===== config.mk =====
export PLATFORM = asap7
export DESIGN_NAME = css_mcu0_el2_ccm_bank_ctrl
export DESIGN_NICKNAME = d
export VERILOG_FILES = /design/src/rtl/css_mcu0_el2_ccm_bank_ctrl.sv
export SDC_FILE = /design/constraint.sdc
export NUM_CORES = 1
export LEC_CHECK = 0
export BUFFER_PORTS_ARGS = -buffer_cell BUFx2_ASAP7_75t_R
export CAP_MARGIN = 30
export CORE_AREA = 1 1 24.5 24.7
export CORNER = BC
export CTS_CLUSTER_DIAMETER = 10
export DETAILED_ROUTE_END_ITERATION = 12
export DIE_AREA = 0 0 25.5 25.7
export GPL_ROUTABILITY_DRIVEN = 0
export SLEW_MARGIN = 20
export SYNTH_ARGS = -nofsm -noshare
export SYNTH_HDL_FRONTEND = slang
export SYNTH_SLANG_ARGS = --single-unit
export TNS_END_PERCENT = 20

===== constraint.sdc =====
# times in ps, capacitances in fF
create_clock -name clk -period 439 [get_ports clk]
set_input_delay 21.95 -clock clk [delete_from_list [all_inputs] [get_ports clk]]
set_output_delay 21.95 -clock clk [all_outputs]
set_load 2 [all_outputs]

===== src/rtl/css_mcu0_el2_ccm_bank_ctrl.sv =====
// SRAM-side bank controller for an EL2 closely-coupled memory (ICCM/DCCM).
// Passes core bank accesses to the macros, runs a zero-fill init engine and aligns read data to RD_LAT.
module css_mcu0_el2_ccm_bank_ctrl #(
  parameter int unsigned       NUM_BANKS = 4,
  parameter int unsigned       DEPTH     = 4096,
  parameter int unsigned       DATA_W    = 32,
  parameter int unsigned       ECC_W     = 7,
  parameter int unsigned       RD_LAT    = 1,
  parameter logic [ECC_W-1:0]  INIT_ECC  = '0,
  localparam int unsigned      ADDR_W    = $clog2(DEPTH)
) (
  input  logic                                  clk,
  input  logic                                  rst,
  input  logic [NUM_BANKS-1:0]                  core_clken,
  input  logic [NUM_BANKS-1:0]                  core_wren,
  input  logic [NUM_BANKS*ADDR_W-1:0]           core_addr,
  input  logic [NUM_BANKS*DATA_W-1:0]           core_wdata,
  input  logic [NUM_BANKS*ECC_W-1:0]            core_wecc,
  output logic [NUM_BANKS*DATA_W-1:0]           core_dout,
  output logic [NUM_BANKS*ECC_W-1:0]            core_decc,
  input  logic                                  init_req,
  output logic                                  init_busy,
  output logic                                  init_done,
  output logic                                  access_err,
  input  logic                                  err_clr,
  output logic [NUM_BANKS-1:0]                  sram_cs,
  output logic [NUM_BANKS-1:0]                  sram_we,
  output logic [NUM_BANKS*ADDR_W-1:0]           sram_addr,
  output logic [NUM_BANKS*(DATA_W+ECC_W)-1:0]   sram_wdata,
  input  logic [NUM_BANKS*(DATA_W+ECC_W)-1:0]   sram_rdata
);

  localparam int unsigned WORD_W = DATA_W + ECC_W;
  localparam int unsigned VLD_N  = (RD_LAT > 1) ? RD_LAT - 1 : 1;

  localparam logic [1:0] ST_IDLE = 2'd0;
  localparam logic [1:0] ST_INIT = 2'd1;
  localparam logic [1:0] ST_DONE = 2'd2;

  logic [1:0]        state_q, state_d;
  logic [ADDR_W-1:0] cnt_q, cnt_d;
  logic              done_q, done_d;
  logic              err_q, err_d;
  logic              in_init;

  assign in_init = (state_q == ST_INIT);

  always_comb begin
    state_d = state_q;
    cnt_d   = cnt_q;
    done_d  = done_q;
    case (state_q)
      ST_IDLE, ST_DONE: begin
        if (init_req) begin
          state_d = ST_INIT;
          cnt_d   = '0;
          done_d  = 1'b0;
        end
      end
      ST_INIT: begin
        cnt_d = cnt_q + ADDR_W'(1);
        if (cnt_q == ADDR_W'(DEPTH - 1)) begin
          state_d = ST_DONE;
          done_d  = 1'b1;
        end
      end
      default: state_d = ST_IDLE;
    endcase
  end

  // A new violation in the same cycle as err_clr keeps the flag set.
  always_comb begin
    err_d = err_q;
    if (in_init && (|core_clken)) err_d = 1'b1;
    else if (err_clr)             err_d = 1'b0;
  end

  always_ff @(posedge clk or posedge rst) begin
    if (rst) begin
      state_q <= ST_IDLE;
      cnt_q   <= '0;
      done_q  <= 1'b0;
      err_q   <= 1'b0;
    end else begin
      state_q <= state_d;
      cnt_q   <= cnt_d;
      done_q  <= done_d;
      err_q   <= err_d;
    end
  end

  assign init_busy  = in_init;
  assign init_done  = done_q;
  assign access_err = err_q;

  always_comb begin
    sram_cs    = '0;
    sram_we    = '0;
    sram_addr  = '0;
    sram_wdata = '0;
    if (in_init) begin
      sram_cs    = '1;
      sram_we    = '1;
      sram_addr  = {NUM_BANKS{cnt_q}};
      sram_wdata = {NUM_BANKS{INIT_ECC, {DATA_W{1'b0}}}};
    end else begin
      sram_cs   = core_clken;
      sram_we   = core_clken & core_wren;
      sram_addr = core_addr;
      for (int unsigned b = 0; b < NUM_BANKS; b++) begin
        sram_wdata[b*WORD_W +: WORD_W] = {core_wecc[b*ECC_W +: ECC_W], core_wdata[b*DATA_W +: DATA_W]};
      end
    end
  end

  for (genvar g = 0; g < NUM_BANKS; g++) begin : g_bank
    logic [VLD_N-1:0]  vld_q, vld_d;
    logic [WORD_W-1:0] rword;

    // vld_q[k] marks that fresh read data entered stage k on the last edge (stage 0 = macro output).
    always_comb begin
      vld_d    = vld_q << 1;
      vld_d[0] = sram_cs[g] & ~sram_we[g];
    end

    always_ff @(posedge clk or posedge rst) begin
      if (rst) vld_q <= '0;
      else     vld_q <= vld_d;
    end

    if (RD_LAT == 1) begin : g_lat1
      logic [WORD_W-1:0] hold_q;

      always_ff @(posedge clk or posedge rst) begin
        if (rst)           hold_q <= '0;
        else if (vld_q[0]) hold_q <= sram_rdata[g*WORD_W +: WORD_W];
      end

      assign rword = vld_q[0] ? sram_rdata[g*WORD_W +: WORD_W] : hold_q;
    end else begin : g_latn
      logic [WORD_W-1:0] stg_q [RD_LAT-1];

      always_ff @(posedge clk or posedge rst) begin
        if (rst) begin
          for (int unsigned k = 0; k < RD_LAT - 1; k++) stg_q[k] <= '0;
        end else begin
          if (vld_q[0]) stg_q[0] <= sram_rdata[g*WORD_W +: WORD_W];
          for (int unsigned k = 1; k < RD_LAT - 1; k++) begin
            if (vld_q[k]) stg_q[k] <= stg_q[k-1];
          end
        end
      end

      assign rword = stg_q[RD_LAT-2];
    end

    assign core_dout[g*DATA_W +: DATA_W] = rword[DATA_W-1:0];
    assign core_decc[g*ECC_W +: ECC_W]   = rword[WORD_W-1:DATA_W];
  end

endmodule

==> results.cfg <==
[pwr]
switching_power_uw = 1070
swShare = 0.354
power_density_mw_per_mm2 = 12800
combinationalPowerShare = 0.426
p_int_uw = 1960
total_leakage_power_uw = 0.138
power_frac_clock = 0.227
ir_worst_vdd_uv = 3580
power_frac_seq = 0.347
total_power_uw = 3030

[grt]
grt_pass1_vias = 13681
grt_pass1_wl_mm = 8.64
grt_usage = 0.111
grt_max_degree = 99
grt-ovfl-total = 0

[routing]
drtPass1Iterations = 5
drtIter0Drc = 260
viasPerCell = 6.08
ant_nets = 0
totalWireLength_mm = 6.29
dr_wl_m4_um = 863
m2_length_mm = 1.62
vias = 14732
drc = 0
wl_per_cell_um = 2.60
dr_wl_m3_mm = 3.25

[synth]
synth_top_area_share = 0.516
post-synth-top-area-cell = DFFASRHQNx1
yosys_warnings = 1
synth-seq-cells = 176
synth_cell_types = 26
synthTopCellsByArea = DFFASRHQNx1, OAI21x1, NAND2x1, AND2x2, AO21x1
ys_seq_area_frac = 0.516
avgSynthCellArea_sq_um = 0.151
yosys_most_used_dff = DFFASRHQNx1
synth_area_sq_um = 129
synth_cells = 854
synthArstFlopShare = 1.00

[finish]
fillers = 2596
drive_above_1_share = 0.651
final_area_sq_um = 237
fin_nets = 2609
instances_no_fill = 2423
final_util = 0.431
area_delta_synth_final_pct = 83.4
diodes = 0

[setup_path]
arrival_ps = 335
crit_required_ps = 417
r2r_start = g_bank[0].vld_q
r2r_slack_ps = 174
startpoint = g_bank[0].vld_q
path_max_fanout = 78
worstReg2RegEnd = g_bank[0].g_lat1.hold_q[38]
endpoint_kind = output port
path_common_cell = BUFx2
slowest_stage = NAND2x1
critPathKind = reg2out
slowest_delay_ps = 49
cp_cell_sequence = INVx2 > BUFx6f > NAND2x1 > BUFx2 > OAI21x1 > BUFx2
cp-start-kind = flop
reg2regPathDepth = 5

[floorplan]
die_area_sq_um = 655
core-area_sq_um = 551
die_w_um = 25.5
rows = 87
initial_core_util = 0.235
io_pins = 743
fp.dieH_um = 25.7

[clock_tree]
root_buffer = BUFx8
hold_buffers = 389
clock_latency_ps = 62
cts_setup_buffers = 0
cts_buffers = 17
clk_path_buf_depth = 2
clock_sinks = 176
cts_tree = built
path_clk_slew_ps = 12
cts_repair_resize_count = 0
h-tree-depth = 4

[timing]
tns_ps = 0
slew_headroom = -0.0150
rsz0062_at_grt = false
finalHoldViolCount = 0
final_max_slew_viol_count = 13
setup_violations = 0
min_period_over_period = 0.813
tightest_slew_ps = 325
fin_skew_ps = 6.85
period_minus_slack_ps = 357
fmaxAchievable_ghz = 2.80

[outcome]
outcome = finished, violations left
violations = max-slew violations

[placed_design]
placed_area_sq_um = 194
post-place-cells = 1900
dp_hpwl_mm = 5.09
port_buffers = 742

[run]
cap_violations = 0

[worst_hold_path]
whs_path_depth = 5
hold_path.class = in2reg
min_from = core_wren[0]
hold_end = g_bank[0].vld_q
sequential cells by signal, indices dropped and copies added, names as in the netlist:
name                  flops
cnt_q                    12
g_bank.g_lat1.hold_q    156
access_err                1
state_q                   2
g_bank.vld_q              4
init_done                 1
power groups by stage:
stage	clock network (uW)	logic (uW)	registers, uW
floorplan	0	645	1060
global placement	0	1200	1060
detailed placement	0	1200	1060
CTS	701	1270	1050
global route	720	1340	1060
finish	687	1290	1050
synth_stat cells (2+ instances only):
cell type / n
OR4x2: 4
AO21x1: 63
AND3x1: 15
BUFx3: 2
OAI21x1: 158
INVx2: 2
NOR2x1: 6
OA211x2: 5
OR3x1: 2
DFFASRHQNx1: 176
BUFx2: 57
OR5x1: 2
NAND2x1: 162
OR4x1: 4
INVx1: 25
XNOR2x2: 2
AND2x2: 160
area by class of cell:
class	instances	area, sq um	share of cell area
repair buffers	1248	91.8	0.387
flip-flops and latches	176	66.7	0.281
multi-input cells	591	57.1	0.241
tie cells	176	7.70	0.0325
clock buffers	22	6.24	0.0263
well taps	174	5.07	0.0214
inverters	27	1.30	0.00547
clock inverters	9	1.25	0.00529
metrics by stage:
stage          hold slack [ps]  setup slack [ps]
5_1_grt                  0.316              77.7
3_3_place_gp              36.0               180
4_1_cts                  -28.2               101
3_5_place_dp              36.3               172
2_1_floorplan             20.7              85.5
6_report                  2.34              81.9
placed cells by master (no fill, tap or decap):
master,n
INVx2,6
INVx5,3
OR3x1,2
OA21x2,1
INVx3,4
DFFASRHQNx1,176
OAI21x1,158
OR4x2,4
OR3x4,1
AND3x1,15
BUFx6f,7
INVx4,1
TIEHIx1,176
OR3x2,1
BUFx8,5
AOI21x1,1
BUFx16f,17
OR4x1,4
NAND2x1,161
AO21x2,1
OR5x1,2
OR2x2,1
CKINVDCx5p33,2
INVx1,20
AND2x2,160
BUFx2,1234
XNOR2x2,2
OA211x2,5
NAND2x2,1
AO221x1,1
AO21x1,63
AO32x1,1
NOR2x1,6
BUFx12,1
BUFx3,6
cell families after synthesis:
family | Yosys count | share of synthesized area
compound gates | 231 | 0.194
other cells | 1 | 0.000338
xor+xnor | 2 | 0.00248
flops | 176 | 0.516
simple gates | 358 | 0.244
buf+inv | 86 | 0.0428
worst max-delay path by stage:
stage | to | cells past startpoint
after floorplan | access_err | 1
after global placement | sram_wdata[128] | 5
after detailed placement | sram_wdata[90] | 5
after CTS | sram_wdata[90] | 5
after global routing | sram_wdata[69] | 5
final | core_decc[6] | 6
worst max-delay path: cells and delay by family, from the launching register on:
kind | cells | cell delay, ps
flops | 1 | 43
buf+inv | 4 | 72
compound gates | 1 | 10
simple gates | 1 | 49
per-layer routing:
layer,vias to the layer above,track usage,part of all wire
M1,5356,-,-
M2,7581,0.171,0.26
M3,1318,0.242,0.52
M4,473,0.0694,0.14
M5,2,0.0637,0.089
M6,2,0,0
M7,-,0,0
(Power assumes the default switching activity.)
